<file path="config.mk">
export PLATFORM = ihp-sg13g2
export DESIGN_NAME = avalon_mm_reg_master
export DESIGN_NICKNAME = d
export VERILOG_FILES = /design/src/rtl/reg_master_pkg.sv /design/src/rtl/timeout_counter.sv /design/src/rtl/avalon_mm_reg_master.sv
export SDC_FILE = /design/constraint.sdc
export NUM_CORES = 1
export LEC_CHECK = 0
export BUFFER_PORTS_ARGS = -buffer_cell sg13g2_buf_2
export CORE_ASPECT_RATIO = 2
export CORE_MARGIN = 17
export CORE_UTILIZATION = 25
export CTS_CLUSTER_DIAMETER = 80
export DETAILED_ROUTE_END_ITERATION = 8
export GPL_TIMING_DRIVEN = 0
export SLEW_MARGIN = 20
export SYNTH_ARGS = -nofsm -noshare
export SYNTH_HDL_FRONTEND = slang
export SYNTH_SLANG_ARGS = --single-unit
</file>
<file path="constraint.sdc">
create_clock -name clk -period 1.37 [get_ports clk]
set_clock_uncertainty 0.15 [all_clocks]
set_input_delay 0.274 -clock clk [delete_from_list [all_inputs] [get_ports clk]]
set_output_delay 0.274 -clock clk [all_outputs]
set_load 0.05 [all_outputs]
</file>
<file path="src/rtl/reg_master_pkg.sv">
// Shared types and constants for the Avalon-MM register master.
package reg_master_pkg;

  typedef enum logic [1:0] {
    IDLE    = 2'd0,
    REQ     = 2'd1,
    RD_WAIT = 2'd2,
    RESP    = 2'd3
  } state_e;

  localparam int DEFAULT_TIMEOUT = 255;

endpackage

</file>
<file path="src/rtl/timeout_counter.sv">
// Stall-cycle counter: expired fires on the enabled cycle that brings the count to TIMEOUT.
module timeout_counter
  import reg_master_pkg::*;
#(
  parameter int TIMEOUT = DEFAULT_TIMEOUT
) (
  input  logic clk,
  input  logic rst_n,
  input  logic clear,
  input  logic enable,
  output logic expired
);

  localparam int CW = $clog2(TIMEOUT + 1);

  logic [CW-1:0] count_q, count_d;

  // NOTE: every _d is given its default first, so no path through the block can infer a latch.
  always_comb begin
    count_d = count_q;
    if (clear) begin
      count_d = '0;
    end else if (enable) begin
      count_d = count_q + CW'(1);
    end
  end

  assign expired = enable && !clear && (count_q == CW'(TIMEOUT - 1));

  // NOTE: sequential state uses non-blocking assignments so all flops update together at the edge.
  always_ff @(posedge clk or negedge rst_n) begin
    if (!rst_n) begin
      count_q <= '0;
    end else begin
      count_q <= count_d;
    end
  end

endmodule

</file>
<file path="src/rtl/avalon_mm_reg_master.sv">
// Turns single register commands into Avalon-MM transfers, one outstanding at a time,
// returning read data or a timeout error for every command.
module avalon_mm_reg_master
  import reg_master_pkg::*;
#(
  parameter int                ADDR_W    = 32,
  parameter int                DATA_W    = 32,
  parameter logic [ADDR_W-1:0] ADDR_BASE = '0,
  parameter int                TIMEOUT   = DEFAULT_TIMEOUT
) (
  input  logic              clk,
  input  logic              rst_n,
  input  logic              cmd_valid,
  output logic              cmd_ready,
  input  logic              cmd_write,
  input  logic [ADDR_W-1:0] cmd_addr,
  input  logic [DATA_W-1:0] cmd_wdata,
  output logic              rsp_valid,
  input  logic              rsp_ready,
  output logic [DATA_W-1:0] rsp_rdata,
  output logic              rsp_err,
  output logic [ADDR_W-1:0] mm_address,
  output logic              mm_read,
  output logic              mm_write,
  output logic [DATA_W-1:0] mm_writedata,
  input  logic              mm_waitrequest,
  input  logic [DATA_W-1:0] mm_readdata,
  input  logic              mm_readdatavalid
);

  state_e            state_q, state_d;
  logic              cmd_ready_q, cmd_ready_d;
  logic              rsp_valid_q, rsp_valid_d;
  logic [DATA_W-1:0] rsp_rdata_q, rsp_rdata_d;
  logic              rsp_err_q, rsp_err_d;
  logic              mm_read_q, mm_read_d;
  logic              mm_write_q, mm_write_d;
  logic [ADDR_W-1:0] mm_address_q, mm_address_d;
  logic [DATA_W-1:0] mm_writedata_q, mm_writedata_d;
  logic              cnt_clear, cnt_enable, cnt_expired;

  timeout_counter #(.TIMEOUT(TIMEOUT)) u_timeout (
    .clk    (clk),
    .rst_n  (rst_n),
    .clear  (cnt_clear),
    .enable (cnt_enable),
    .expired(cnt_expired)
  );

  always_comb begin
    state_d        = state_q;
    cmd_ready_d    = cmd_ready_q;
    rsp_valid_d    = rsp_valid_q;
    rsp_rdata_d    = rsp_rdata_q;
    rsp_err_d      = rsp_err_q;
    mm_read_d      = mm_read_q;
    mm_write_d     = mm_write_q;
    mm_address_d   = mm_address_q;
    mm_writedata_d = mm_writedata_q;
    cnt_clear      = 1'b0;
    cnt_enable     = 1'b0;

    unique case (state_q)
      IDLE: begin
        if (cmd_valid) begin
          mm_address_d   = ADDR_BASE + cmd_addr;
          mm_writedata_d = cmd_write ? cmd_wdata : '0;
          mm_write_d     = cmd_write;
          mm_read_d      = !cmd_write;
          cmd_ready_d    = 1'b0;
          cnt_clear      = 1'b1;
          state_d        = REQ;
        end
      end

      REQ: begin
        if (mm_waitrequest) begin
          cnt_enable = 1'b1;
          if (cnt_expired) begin
            mm_write_d  = 1'b0;
            mm_read_d   = 1'b0;
            rsp_err_d   = 1'b1;
            rsp_rdata_d = '0;
            rsp_valid_d = 1'b1;
            state_d     = RESP;
          end
        end else if (mm_write_q) begin
          mm_write_d  = 1'b0;
          rsp_err_d   = 1'b0;
          rsp_rdata_d = '0;
          rsp_valid_d = 1'b1;
          state_d     = RESP;
        end else begin
          mm_read_d = 1'b0;
          // A zero-latency slave returns data in the same cycle it accepts the read.
          if (mm_readdatavalid) begin
            rsp_rdata_d = mm_readdata;
            rsp_err_d   = 1'b0;
            rsp_valid_d = 1'b1;
            state_d     = RESP;
          end else begin
            cnt_clear = 1'b1;
            state_d   = RD_WAIT;
          end
        end
      end

      RD_WAIT: begin
        if (mm_readdatavalid) begin
          rsp_rdata_d = mm_readdata;
          rsp_err_d   = 1'b0;
          rsp_valid_d = 1'b1;
          state_d     = RESP;
        end else begin
          cnt_enable = 1'b1;
          if (cnt_expired) begin
            rsp_err_d   = 1'b1;
            rsp_rdata_d = '0;
            rsp_valid_d = 1'b1;
            state_d     = RESP;
          end
        end
      end

      RESP: begin
        if (rsp_ready) begin
          rsp_valid_d = 1'b0;
          cmd_ready_d = 1'b1;
          state_d     = IDLE;
        end
      end

      default: state_d = IDLE;
    endcase
  end

  always_ff @(posedge clk or negedge rst_n) begin
    if (!rst_n) begin
      state_q        <= IDLE;
      cmd_ready_q    <= 1'b1;
      rsp_valid_q    <= 1'b0;
      rsp_rdata_q    <= '0;
      rsp_err_q      <= 1'b0;
      mm_read_q      <= 1'b0;
      mm_write_q     <= 1'b0;
      mm_address_q   <= '0;
      mm_writedata_q <= '0;
    end else begin
      state_q        <= state_d;
      cmd_ready_q    <= cmd_ready_d;
      rsp_valid_q    <= rsp_valid_d;
      rsp_rdata_q    <= rsp_rdata_d;
      rsp_err_q      <= rsp_err_d;
      mm_read_q      <= mm_read_d;
      mm_write_q     <= mm_write_d;
      mm_address_q   <= mm_address_d;
      mm_writedata_q <= mm_writedata_d;
    end
  end

  assign cmd_ready    = cmd_ready_q;
  assign rsp_valid    = rsp_valid_q;
  assign rsp_rdata    = rsp_rdata_q;
  assign rsp_err      = rsp_err_q;
  assign mm_read      = mm_read_q;
  assign mm_write     = mm_write_q;
  assign mm_address   = mm_address_q;
  assign mm_writedata = mm_writedata_q;

endmodule

</file>
* After elaboration in Yosys (flattened, before gate mapping)
Cells that the tools add are included.
** Operators by class
- Add/subtract/negate cells :: 1
- Equal/unequal tests :: 9
- Mux-type cells :: 48
- Reductions and logical operators :: 17
** Operators by type and width (count)
- 32-bit 2-to-1 mux :: 6
- 32-bit case mux with 2 select lines :: 1
- 1-bit 2-to-1 mux :: 26
- 8-bit 2-to-1 mux :: 2
- 1-bit case mux with 2 select lines :: 6
- 2-bit 2-to-1 mux :: 5
- 3-bit AND reduction :: 3
- 8-bit by 1-bit adder with 8-bit output, second input constant :: 1
- 8-bit == test, second input constant :: 1
- 2-bit case mux with 4 select lines :: 1
- 2-bit nonzero test :: 4
- 3-bit inequality test, second input constant :: 2
- 2-bit AND reduction :: 3
- 2-bit == test, second input constant :: 2
- 2-bit inequality test, second input constant :: 2
- 4-bit inequality test, second input constant :: 1
- 4-bit AND reduction :: 1
- 1-bit case mux with 3 select lines :: 1
- 3-bit nonzero test :: 1
- 2-bit by 1-bit == test with 1-bit output, second input constant :: 1
- 1-bit logical AND :: 2
- 1-bit logical NOT :: 2
- 2-bit logical NOT :: 1
** Word-level totals
- Register bits :: 111
- Logic and storage cells :: 85

* Longest topological paths before layout
Gate-level depths: netlist (run 1).
- Word-level depth :: 10
- Depth in mapped cells :: 7

* Cells and area by module
Synthesis (run 1) repeated with hierarchy kept, for this count alone.
** Unflattened totals
- Cell total of the unflattened synthesis :: 558
- Area, all modules :: 10196.8 um2
** Modules (own cells, without submodules)
- avalon_mm_reg_master :: times used 1, cells each 517, area an instance 9474.7 um2
- timeout_counter :: times used 1, cells each 41, area an instance 722.1 um2

* Worst setup path before layout (run 1)
Ideal clock, no wire load.
- Path type :: flip-flop to flip-flop
- From :: register mm_write_q, in the netlist mm_write
- To :: register rsp_rdata_q[10], in the netlist rsp_rdata[10]
- Library setup time :: 0.121 ns
- Data arrival time :: 0.931 ns
- Data required time :: 1.099 ns
- Slack :: 0.168 ns
- Cell stages (with the launch flop) :: 6
- Cells stage by stage :: dfrbpq_1 -> nor2_1 -> nor3_2 -> buf_8 -> o21ai_1 -> a21oi_2
** Between the ends
- Cells in the longest elaborated chain, start to end :: 9
- Elaborated cells between the ends (all ways) :: 13
- Those cells by class :: 1 x eq/ne; 8 x mux; 4 x reduce/logical
** Ends and longest elaborated chain
- from (decl) :: RTL line avalon_mm_reg_master.sv:37 : logic mm_write_q, mm_write_d;
- from (signal assigned) :: RTL line avalon_mm_reg_master.sv:155 : mm_write_q <= mm_write_d;
- 1-bit 2-to-1 mux :: RTL line avalon_mm_reg_master.sv:87 : end else if (mm_write_q) begin
- 1-bit 2-to-1 mux :: RTL line avalon_mm_reg_master.sv:77 : if (mm_waitrequest) begin
- 1-bit case mux with 2 select lines :: RTL line avalon_mm_reg_master.sv:63 : unique case (state_q)
- 1-bit logical NOT :: RTL line timeout_counter.sv:28 : assign expired = enable && !clear && (count_q == CW'(TIMEOUT - 1));
- 1-bit logical AND (2 in series) :: RTL line timeout_counter.sv:28
- 32-bit 2-to-1 mux
- 32-bit 2-to-1 mux (on tied branches)
- 32-bit case mux with 2 select lines :: RTL line avalon_mm_reg_master.sv:63
- to (signal assigned) :: RTL line avalon_mm_reg_master.sv:152 : rsp_rdata_q <= rsp_rdata_d;
- to (decl) :: RTL line avalon_mm_reg_master.sv:34 : logic [DATA_W-1:0] rsp_rdata_q, rsp_rdata_d;
Parallel ways exist; a longest one is shown, timed or not.
A chain may end at the register's enable or synchronous reset.

* Final worst setup path (run 1)
- From :: register state_q[1]
- To :: register rsp_rdata_q[6], in the netlist rsp_rdata[6]
** Between the ends
- Cells in the longest elaborated chain, start to end :: 8
- Elaborated cells between the ends (all ways) :: 15
- Those cells by class :: 3 x eq/ne; 6 x mux; 6 x reduce/logical
** Ends and longest elaborated chain
- from (decl) :: RTL line avalon_mm_reg_master.sv:31 : state_e state_q, state_d;
- from (signal assigned) :: RTL line avalon_mm_reg_master.sv:149 : state_q <= state_d;
- 2-bit by 1-bit == test with 1-bit output or 2-bit logical NOT (tied branches) :: RTL line avalon_mm_reg_master.sv:63
- 1-bit case mux with 2 select lines :: RTL line avalon_mm_reg_master.sv:63
- 1-bit logical NOT :: RTL line timeout_counter.sv:28
- 1-bit logical AND (2 in series) :: RTL line timeout_counter.sv:28
- 32-bit 2-to-1 mux
- 32-bit 2-to-1 mux (on tied branches)
- 32-bit case mux with 2 select lines :: RTL line avalon_mm_reg_master.sv:63
Parallel ways exist; a longest one is shown, timed or not.

==> results by group, run 1 <==
Route
  – Drt first pass iters: 4
  – ANT nets after route: 0
  – Drt total wl: 27200 um
  – Drt first-iter violations: 229
  – Vias/cell: 5.69
  – Routed WL per cell: 30.3 um
  – Remaining DRCs: 0
  – DR vias: 5107

Clock network
  – TritonCTS clock tree: built
  – Clock edge transition at the registers on the reported setup and hold paths: 0.03 ns
  – H-tree depth: 4
  – Worst-skew pair later-pin latency: 0.30 ns
  – Clk root buf: buf_8
  – TritonCTS Buffers: 17
  – CTS Buffer Depth: 2
  – CTS Sinks: 111

Floorplan
  – Core area: 38400 sq um
  – Die height: 313 um
  – Die area: 54500 sq um
  – Initial Util: 25.4%
  – Std-Cell Rows: 73
  – I/O Pins: 204
  – Die width: 174 um
  – Tap cells: 0

Logic synthesis
  – Post-synthesis cell area: 9760 sq um
  – Cell variety after synth: 32
  – Register area share after synthesis: 55.7%
  – Syn_area_per_cell: 18.7 sq um
  – Cells after Synth: 521
  – Yosys warnings: 1
  – Flops & latches, synth: 111
  – Syn_nets: 624

Critical path
  – Setup slack, reg-to-reg: 0.03 ns
  – Arrival time worst endpoint: 1.37 ns
  – WP data required: 1.40 ns
  – R2R Path Start: state_q[1]$_DFFE_PN0P_
  – WS Path Type: reg -> reg
  – Crit path max fanout: 8
  – Reg-to-reg endpoint: rsp_rdata[6]$_DFFE_PN0P_
  – Worst-case reg-to-reg path depth: 8
  – CP Capture Type: flip-flop
  – Crit path launch type: flip-flop

Power
  – Pwr dens: 1110 nW/um^2
  – Final Power: 16.3 mW
  – P_leak: 1610 nW
  – VDD IR max: 13.7 mV

GRT
  – Total Routing Usage GR: 6.62%
  – Largest net degree at the start of global routing: 17
  – First-pass GRT wire length: 39700 um
  – Vias in the first global route: 5246
  – Antenna violations before repair: 0
  – Total gr overflow: 0

Hold path
  – HP Class: in -> reg
  – Worst Hold End: rsp_rdata[20]$_DFFE_PN0P_
  – Beginning of the worst hold path: mm_readdata[20]
  – Hold depth: 5

Place
  – Count of input and output buffers: 200
  – Final HPWL DP: 20600 um
  – RePlAce Congestion: 0.544
  – Placed insts: 778

STA
  – Max frequency: 746 MHz
  – Max Slew Vio Count: 0
  – Hold Vio Cnt, Final: 0
  – Worst-margin pin slew: 0.255 ns
  – Worst relative slew slack: 89.8%
  – Fin crit share: 97.8%
  – Final Setup Violations: 0
  – RSZ-0062 raised after global routing: yes
  – Final min period: 1.34 ns
  – Max-fanout violation count: 1

Finish
  – Share of cells above drive strength 1: 37.4%
  – Filler cells: 2349
  – # diodes: 0
  – Most common cell after layout, fill and taps aside: buf_2
  – Layout area overhead: 51.3%
  – Post-Layout Cell Count: 898
  – Most frequent cells in the layout: buf_2 (218), dfrbpq_1 (106), dlygate4sd3_1 (74)
  – Final net count: 1002

Outcome
  – Failing checks: max-fanout violations
  – Status: complete, but fails checks

Run
  – Max cap viols: 0
[layout make-up]
type	count	area [sq um]	share of cell area (%)
buffer	43	742	5.02
clock buffer	17	749	5.07
clock inverter	1	5.44	0.0368
inverter	65	356	2.41
multi-input combinational	297	3270	22.2
sequential	111	5450	36.9
timing repair buffer	364	4200	28.5
[power by group]
part           switching (mW)  internal (mW)
sequential              0.510           6.39
combinational            4.04           2.69
clock                   0.961           1.75
total                    5.51           10.8
[per-stage QoR]
stage / setup WS (ns) / setup TNS [ns] / hold WS, ns / cell area, sq um / util (%)
3_3_place_gp: -0.760 / -77.45 / 0.134 / 11600 / 30.1
6_report: 0.0300 / 0 / 0.0566 / 14800 / 38.5
2_1_floorplan: 0.168 / 0 / 0.137 / 9760 / -
5_1_grt: -0.0256 / -0.297 / 0.0172 / 14800 / 38.5
3_5_place_dp: -0.488 / -37.02 / 0.139 / 12000 / 31.2
4_1_cts: -0.00225 / -0.00225 / 0.000236 / 14000 / 36.4
[per-layer routing]
layer   vias up  global-route usage [%]  wire (um)  share of wire [%]
Metal1     2629                       -          -                  -
Metal2     2363                    17.9      15200                 56
Metal3      115                    9.36      11200                 41
Metal4        0                   0.325        858                3.2
Metal5        -                       0          0                  0
[sequential cells by signal (all words and copies together), names as in the netlist]
signal             cells
mm_address            32
mm_writedata          32
rsp_rdata             32
u_timeout.count_q      8
state_q                2
cmd_ready              1
mm_read                1
mm_write               1
rsp_err                1
rsp_valid              1
[kinds of logic after synthesis]
group	Yosys count	share of synthesized area, %
and+or+nand+nor	118	11.4
AOI/OAI and AO/OA	140	14.5
DFF	111	55.7
muxes	39	7.45
buffers and inverters	113	11.0
[worst max path at each step]
stage                            from                          endpoint  slack [ns]  cells past startpoint
6_report       state_q[1]$_DFFE_PN0P_          rsp_rdata[6]$_DFFE_PN0P_        0.03                      8
5_1_grt        state_q[0]$_DFFE_PN0P_  u_timeout.count_q[5]$_DFFE_PN0P_       -0.03                      7
4_1_cts        state_q[1]$_DFFE_PN0P_      mm_writedata[21]$_DFFE_PN0P_      -0.002                     10
3_5_place_dp   state_q[0]$_DFFE_PN0P_         rsp_rdata[11]$_DFFE_PN0P_       -0.49                     10
3_3_place_gp                    rst_n         rsp_rdata[14]$_DFFE_PN0P_       -0.76                      1
2_1_floorplan    mm_write$_DFFE_PN0P_         rsp_rdata[10]$_DFFE_PN0P_        0.17                      5
[synth_stat cells, drive strengths merged]
cell type	count	share of area, %
and2	7	0.65
o21ai	73	6.8
a21o	1	0.13
a221oi	2	0.30
inv	65	3.6
nor2b	8	0.78
or3	2	0.28
buf	48	7.4
nor3	4	0.45
a21oi	51	5.9
mux2	38	7.1
nand4	4	0.45
nand3	70	6.5
a22oi	13	1.4
nor2	5	0.48
nand3b	2	0.26
dfrbpq	111	56
nand2b	6	0.67
and3	1	0.13
mux4	1	0.39
nand2	9	0.71
[critical path, cell delays in order, from the launching register on]
cell      delay [ns]
dfrbpq_2        0.20
buf_16          0.08
buf_16          0.07
nand2b_2        0.12
or3_2           0.28
buf_8           0.12
buf_16          0.07
nand3_1         0.04
a22oi_1         0.07
[timing repair]
item | in CTS | in global routing
cloned | 0 | 0
pin swaps | 10 | 21
resized for setup | 59 | 47
endpoints found under the hold margin | 56 | 18
hold buffers | 56 | 18
setup endpoints to repair | 105 | 87
setup buffers | 12 | 21
Power figures use the tool's default switching activity.
==> run 2, diff against run 1 <==
Settings changed: RECOVER_POWER from default to 100, SYNTH_HIERARCHICAL from default to 1.
==> run 2 against run 1 <==
Combinational power down 9.8%. The run ends with max-fanout violations, negative setup slack unresolved. Largest power group unchanged. Utilization is 4.6 points lower. Final area is 7.8% lower. Via count shrank 1.5%. Power fell by 4.3%. Synthesized cell count increased by 7.1%. Critical path depth grew 5. Largest cell class unchanged. Sequential cell count is the same.
==> results by group, run 2 <==
Outcome
  – Status: complete, but fails checks
  – Failing checks: max-fanout violations, negative setup slack

Place
  – Count of input and output buffers: 200
  – Dpl ws: -1.47 ns
  – RePlAce Congestion: 0.525
  – Final HPWL DP: 21700 um

Critical path
  – CP delay by family, top: simple AND/OR/NAND/NOR gates
  – WP data required: 1.30 ns
  – CP Cell Sequence: buf_16 > buf_16 > nand2b_2 > o21ai_1 > nand3_1 > nor3_2 > nand3b_1 > o21ai_1 > buf_2 > buf_8 > buf_8 > nand2b_1 > a221oi_1
  – Crit-path max cell delay: 0.22 ns
  – R2R Path Start: state_q[0]$_DFFE_PN0P_
  – Setup slack, reg-to-reg: -0.67 ns
  – Slowest stage cell on the critical path: dfrbpq_2
  – Worst-case reg-to-reg path depth: 13
  – CP Capture Type: flip-flop
  – Crit path max fanout: 5
  – Arrival time worst endpoint: 1.97 ns
  – WS Path Type: reg -> reg
  – CP Buf/Inv Count: 5
  – Reg-to-reg endpoint: rsp_rdata[14]$_DFFE_PN0P_
  – Crit path launch type: flip-flop
  – Crit path to: rsp_rdata[14]$_DFFE_PN0P_
  – Worst path depth: 13
  – Worst setup startpoint: state_q[0]$_DFFE_PN0P_

Power
  – Reg power frac: 43.7%
  – Switching portion of total power: 34.2%
  – P_leak: 1760 nW
  – Internal power: 10.3 mW
  – Pwr dens: 1150 nW/um^2
  – Comb power frac: 38.8%
  – P_sw: 5.36 mW
  – Clock Power Share: 17.5%
  – VDD IR max: 9.13 mV

Floorplan
  – Die width: 177 um
  – Initial Util: 25.3%
  – I/O Pins: 204
  – Std-Cell Rows: 75
  – Die area: 56500 sq um
  – Core area: 40300 sq um
  – Tap cells: 0
  – Die height: 320 um

Clock network
  – Clock edge transition at the registers on the reported setup and hold paths: 0.03 ns
  – TritonCTS Buffers: 17
  – Clk root buf: buf_16
  – H-tree depth: 4
  – CTS Hold Bufs: 0
  – CTS Sinks: 111
  – Worst-skew pair later-pin latency: 0.22 ns
  – CTS Buffer Depth: 2
  – TritonCTS clock tree: built

Logic synthesis
  – Top_reg_cell synth: dfrbpq_1
  – Register area share after synthesis: 53.3%
  – Syn_nets: 661
  – Mux cell area share after synthesis: 6.05%
  – Synth area leader: dfrbpq_1
  – Post-synthesis cell area: 10200 sq um
  – Share of the synthesized area in the top cell type: 53.3%
  – Synth cell count leaders: dfrbpq_1 (111), inv_1 (73), nand3_1 (68)
  – Syn_area_per_cell: 18.3 sq um
  – XOR/XNOR share of the synthesized area: 0.569%
  – Cell variety after synth: 31
  – Yosys warnings: 4
  – Largest family of logic cells by synthesized area: simple AND/OR/NAND/NOR gates
  – Count leader, synth: dfrbpq_1
  – Simple-gate share of the synthesized area: 15.1%
  – Top cells by area, synth: dfrbpq_1 (53%), mux2_1 (6.0%), nand3_1 (6.0%)
  – Flops & latches, synth: 111
  – Cells after Synth: 558
  – Compound-cell area share of the yosys netlist: 12.3%

Finish
  – Filler cells: 2637
  – Final net count: 967
  – Layout area overhead: 33.6%
  – Most frequent cells in the layout: buf_1 (180), buf_2 (113), dfrbpq_1 (109)
  – Share of cells above drive strength 1: 22.7%
  – FF+latch area: 5440 sq um
  – Multi-input gate area: 3520 sq um
  – Most common cell after layout, fill and taps aside: buf_1
  – # diodes: 0

STA
  – RSZ-0062 raised after global routing: yes
  – WHS: 0.0747 ns
  – Max-fanout violation count: 1
  – Max Slew Vio Count: 0
  – Max frequency: 491 MHz
  – Final Setup Violations: 92
  – Final min period: 2.04 ns
  – Worst-margin pin slew: 0.292 ns
  – Final worst setup slack: -0.667 ns
  – Hold Vio Cnt, Final: 0
  – Fin crit share: 149%
  – Worst relative slew slack: 88.4%

GRT
  – First-pass GRT wire length: 39700 um
  – Largest net degree at the start of global routing: 17
  – Total Routing Usage GR: 6.42%
  – Total gr overflow: 0
  – Vias in the first global route: 5384
  – Antenna violations before repair: 0

Route
  – Drt total wl: 26800 um
  – Vias/cell: 5.83
  – Routed WL per cell: 31.0 um
  – DR vias: 5032
  – Drt first pass iters: 4
  – Drt first-iter violations: 311
  – ANT nets after route: 0
  – Remaining DRCs: 0

Run
  – Max cap viols: 0

Hold path
  – HP Class: in -> reg
-- run 2: cell types whose count changed after synthesis, moves of 6 or more --
cell,previous run,this run
buf_4,15,8
a22oi_1,13,3
o21ai_1,73,47
a21oi_1,31,37
nand2b_1,4,26
inv_1,65,73
a221oi_1,2,31
a21oi_2,20,0
nor2_1,2,39
-- run 2: final cells by class --
cell class | count | share of cell area, %
sequential | 111 | 39.9
timing repair buffer | 290 | 19.0
clock buffer | 17 | 5.66
buffer | 45 | 6.59
clock inverter | 1 | 0.0400
multi-input combinational | 326 | 25.8
inverter | 73 | 2.96
-- run 2: repair_timing --
action	4_1_cts	5_1_grt
setup endpoints to repair	87	104
gates resized for setup	37	29
hold endpoints to repair	0	0
setup buffers	29	16
pin swaps	10	14
-- run 2: worst min-delay path by stage --
stage                     depth (start not counted)                              from                                to
after floorplan                                   2  u_timeout/count_q[5]$_DFFE_PN0P_  u_timeout/count_q[5]$_DFFE_PN0P_
after global placement                            2          rsp_rdata[8]$_DFFE_PN0P_          rsp_rdata[8]$_DFFE_PN0P_
after detailed placement                          2      mm_writedata[17]$_DFFE_PN0P_      mm_writedata[17]$_DFFE_PN0P_
after CTS                                         3                     cmd_wdata[31]      mm_writedata[31]$_DFFE_PN0P_
after global routing                              3                     cmd_wdata[11]      mm_writedata[11]$_DFFE_PN0P_
final                                             3                     cmd_wdata[10]      mm_writedata[10]$_DFFE_PN0P_
-- run 2: per-stage QoR --
step	TNS, ns	utilization, %	power, mW	instances	cell area, sq um
6_report	-27.18	33.8	15.6	863	13600
3_3_place_gp	-112.51	30.1	12.9	758	12100
5_1_grt	-36.88	33.8	16.4	863	13600
3_5_place_dp	-69.18	31.1	13.1	817	12500
2_1_floorplan	-16.92	-	11.2	558	10300
4_1_cts	-36.95	34.0	16.1	858	13700
-- run 2: routing by layer --
metal,wire (um),vias up,track usage (%)
Metal5,0,-,0
Metal4,1000,0,0
Metal3,11700,115,9.73
Metal2,14000,2317,16.6
Metal1,-,2600,-
-- run 2: worst reg2reg max path, delay by kind of cell, from the launching register on --
family,cells,stage delay (ns)
DFF,1,0.22
buffers and inverters,5,0.47
and+or+nand+nor,5,0.65
AOI/OAI and AO/OA,3,0.42
-- run 2: power by group through the flow --
stage / clock network (mW) / logic (mW) / registers [mW]
after floorplan: 0 / 2.17 / 8.98
after global placement: 0 / 6.04 / 6.87
after detailed placement: 0 / 6.24 / 6.88
after CTS: 2.80 / 6.39 / 6.87
after global routing: 2.92 / 6.52 / 6.96
final: 2.73 / 6.07 / 6.84
-- run 2: kinds of logic after synthesis --
| family | Yosys count |
|---|---|
| simple gates | 169 |
| buf+inv | 121 |
| compound gates | 119 |
| flops | 111 |
| mux | 34 |
| xor+xnor | 4 |
==> run 3, diff against run 2 <==
Settings changed: ABC_AREA from default to 1, GPL_TIMING_DRIVEN 0 to default.
==> run 3 against run 2 <==
The run still ends with max-fanout violations, negative setup slack unresolved. Combinational power increased by 11%. Synthesized cell count increased by 19%. Final area increased by 2.2%. Die area increased by 2.1%. Sequential cell count unchanged. Hold slack got worse by 0.0018 ns. Critical path depth unchanged. Power increased by 4.4%. Global-route usage decreased by 0.69 points. Register-to-register slack improved by 0.48 ns. Largest power group unchanged.
==> results by group, run 3 <==
Place
  – Count of input and output buffers: 203
  – RePlAce Congestion: 0.558
  – Dpl ws: -0.223 ns
  – Final HPWL DP: 19900 um
  – DP Area: 12900 sq um

GRT
  – Total gr overflow: 0
  – Total Routing Usage GR: 5.73%
  – First-pass GRT wire length: 36500 um
  – Vias in the first global route: 5279
  – Antenna violations before repair: 0
  – Largest net degree at the start of global routing: 17

Finish
  – Most common cell after layout, fill and taps aside: buf_1
  – Layout area overhead: 33.3%
  – Multi-input gate area: 4500 sq um
  – Final net count: 1070
  – Most frequent cells in the layout: buf_1 (177), nand2_1 (133), nand2_2 (119)
  – FF+latch area: 5440 sq um
  – Share of cells above drive strength 1: 31.8%
  – # diodes: 0
  – Post-Layout Inst Area: 13900 sq um
  – Filler cells: 2734

Logic synthesis
  – Yosys warnings: 4
  – Syn_area_per_cell: 15.8 sq um
  – Syn_nets: 766
  – Register area share after synthesis: 52.0%
  – Top_reg_cell synth: dfrbpq_1
  – Share of the synthesized area in the top cell type: 52.0%
  – Flops & latches, synth: 111
  – Synth area leader: dfrbpq_1
  – Post-synthesis cell area: 10500 sq um
  – Cells after Synth: 663
  – Synth cell count leaders: nand2_1 (215), dfrbpq_1 (111), nor2_1 (80)
  – Count leader, synth: nand2_1
  – Top cells by area, synth: dfrbpq_1 (52%), nand2_1 (15%), mux2_1 (5.7%)
  – Cell variety after synth: 23

Hold path
  – HP Class: in -> reg
  – Hold depth: 3

STA
  – Max-fanout violation count: 1
  – Final Setup Violations: 38
  – Fin crit share: 113%
  – Hold Vio Cnt, Final: 0
  – Worst-margin pin slew: 0.292 ns
  – Max Slew Vio Count: 0
  – Worst relative slew slack: 88.4%
  – RSZ-0062 raised after global routing: yes
  – WHS: 0.0729 ns
  – Max frequency: 644 MHz
  – Final worst setup slack: -0.184 ns
  – Final min period: 1.55 ns

Clock network
  – CTS Buffer Depth: 2
  – Clock edge transition at the registers on the reported setup and hold paths: 0.03 ns
  – Clk root buf: buf_16
  – H-tree depth: 4
  – TritonCTS Buffers: 17
  – TritonCTS clock tree: built
  – CTS Sinks: 111
  – Worst-skew pair later-pin latency: 0.22 ns

Floorplan
  – Tap cells: 0
  – Die height: 323 um
  – I/O Pins: 204
  – Core area: 40800 sq um
  – Die width: 179 um
  – Die area: 57700 sq um
  – Std-Cell Rows: 75
  – Initial Util: 25.6%

Critical path
  – Arrival time worst endpoint: 1.51 ns
  – Worst-case reg-to-reg path depth: 13
  – Crit path launch type: flip-flop
  – CP Capture Type: flip-flop
  – Crit path max fanout: 4
  – WS Path Type: reg -> reg
  – WP data required: 1.32 ns

Outcome
  – Status: complete, but fails checks
  – Failing checks: max-fanout violations, negative setup slack

Power
  – Final Power: 16.3 mW
  – P_leak: 1760 nW
  – Pwr dens: 1170 nW/um^2
  – VDD IR max: 25.9 mV

Route
  – Metal4 WL post-DR: 418 um
  – ANT nets after route: 0
  – Drt total wl: 24600 um
  – Drt first-iter violations: 239
  – Drt first pass iters: 4
  – Routed Metal2 length: 13500 um
  – DR vias: 5035
  – Metal3 routed WL: 10700 um
  – Vias/cell: 5.21
  – Remaining DRCs: 0
  – Routed WL per cell: 25.5 um

Run
  – Max cap viols: 0
-- run 3: changes by cell type after synthesis, moves of 25 or more --
cell,change
nand2_2,+37
nand2_1,+208
a221oi_1,-31
inv_1,-25
a21oi_1,-28
nand3_1,-62
nor2b_1,+25
nor2_1,+41
-- run 3: kinds of logic after synthesis --
| kind of cell | Yosys count | share of synthesized area [%] |
|---|---|---|
| and+or+nand+nor | 389 | 29.8 |
| DFF | 111 | 52.0 |
| buffers and inverters | 81 | 8.18 |
| AOI/OAI and AO/OA | 49 | 4.27 |
| muxes | 33 | 5.73 |
-- run 3: final timing paths --
path                                             startpoint                               end  slack (ns)
max in group asynchronous                             rst_n         rsp_rdata[26]$_DFFE_PN0P_        0.10
min in group asynchronous                             rst_n       mm_writedata[1]$_DFFE_PN0P_        0.41
setup reg to reg                     state_q[1]$_DFFE_PN0P_            state_q[0]$_DFFE_PN0P_       -0.18
hold reg to reg            u_timeout/count_q[3]$_DFFE_PN0P_  u_timeout/count_q[3]$_DFFE_PN0P_        0.13
setup / recovery                     state_q[1]$_DFFE_PN0P_            state_q[0]$_DFFE_PN0P_       -0.18
hold / removal                                cmd_wdata[10]      mm_writedata[10]$_DFFE_PN0P_        0.07
-- run 3: layout make-up --
cell class | instances | share of cell area (%)
Sequential cell | 111 | 39.1
Timing Repair Buffer | 317 | 21.0
Inverter | 49 | 2.01
Clock inverter | 1 | 0.0391
Clock buffer | 17 | 5.54
Multi-Input combinational cell | 471 | 32.3
-- run 3: what timing repair did --
| action | 4_1_cts | 5_1_grt |
|---|---|---|
| setup buffers | 6 | 9 |
| pin swaps | 11 | 15 |
| hold buffers | 0 | 0 |
| endpoints found under the setup margin | 42 | 50 |
| resized for setup | 47 | 71 |
-- run 3: where the power goes --
part	internal, mW	total, mW	switching (mW)
sequential	6.33	6.86	0.527
combinational	2.31	6.73	4.42
clock	1.79	2.74	0.948
total	10.4	16.3	5.89
-- run 3: layer usage --
layer / vias to the layer above / track usage [%] / share of wire (%)
Metal1: 2740 / - / -
Metal3: 62 / 8.75 / 44
Metal5: - / 0 / 0
Metal2: 2233 / 14.7 / 55
Metal4: 0 / 0 / 1.7
-- run 3: critical path, cell delays in order (launching register included) --
cell and delay (ns):
dfrbpq_2 0.21, buf_2 0.11, nor2_2 0.05, nand2_2 0.04, nand2_2 0.05, nor2_2 0.06, nand4_1 0.18, nor2b_2 0.12
buf_1 0.11, nor2_2 0.05, buf_1 0.07, a22oi_1 0.07, nand3_1 0.11, nand2_2 0.05
-- run 3: per-stage QoR --
step                      instances  setup TNS, ns  util, %
after global placement          939          -4.97     31.5
after floorplan                 663          -3.92        -
final                           966          -4.17     34.1
after global routing            966          -9.42     34.1
after detailed placement        940          -6.72     31.6
after CTS                       963          -3.01     34.1
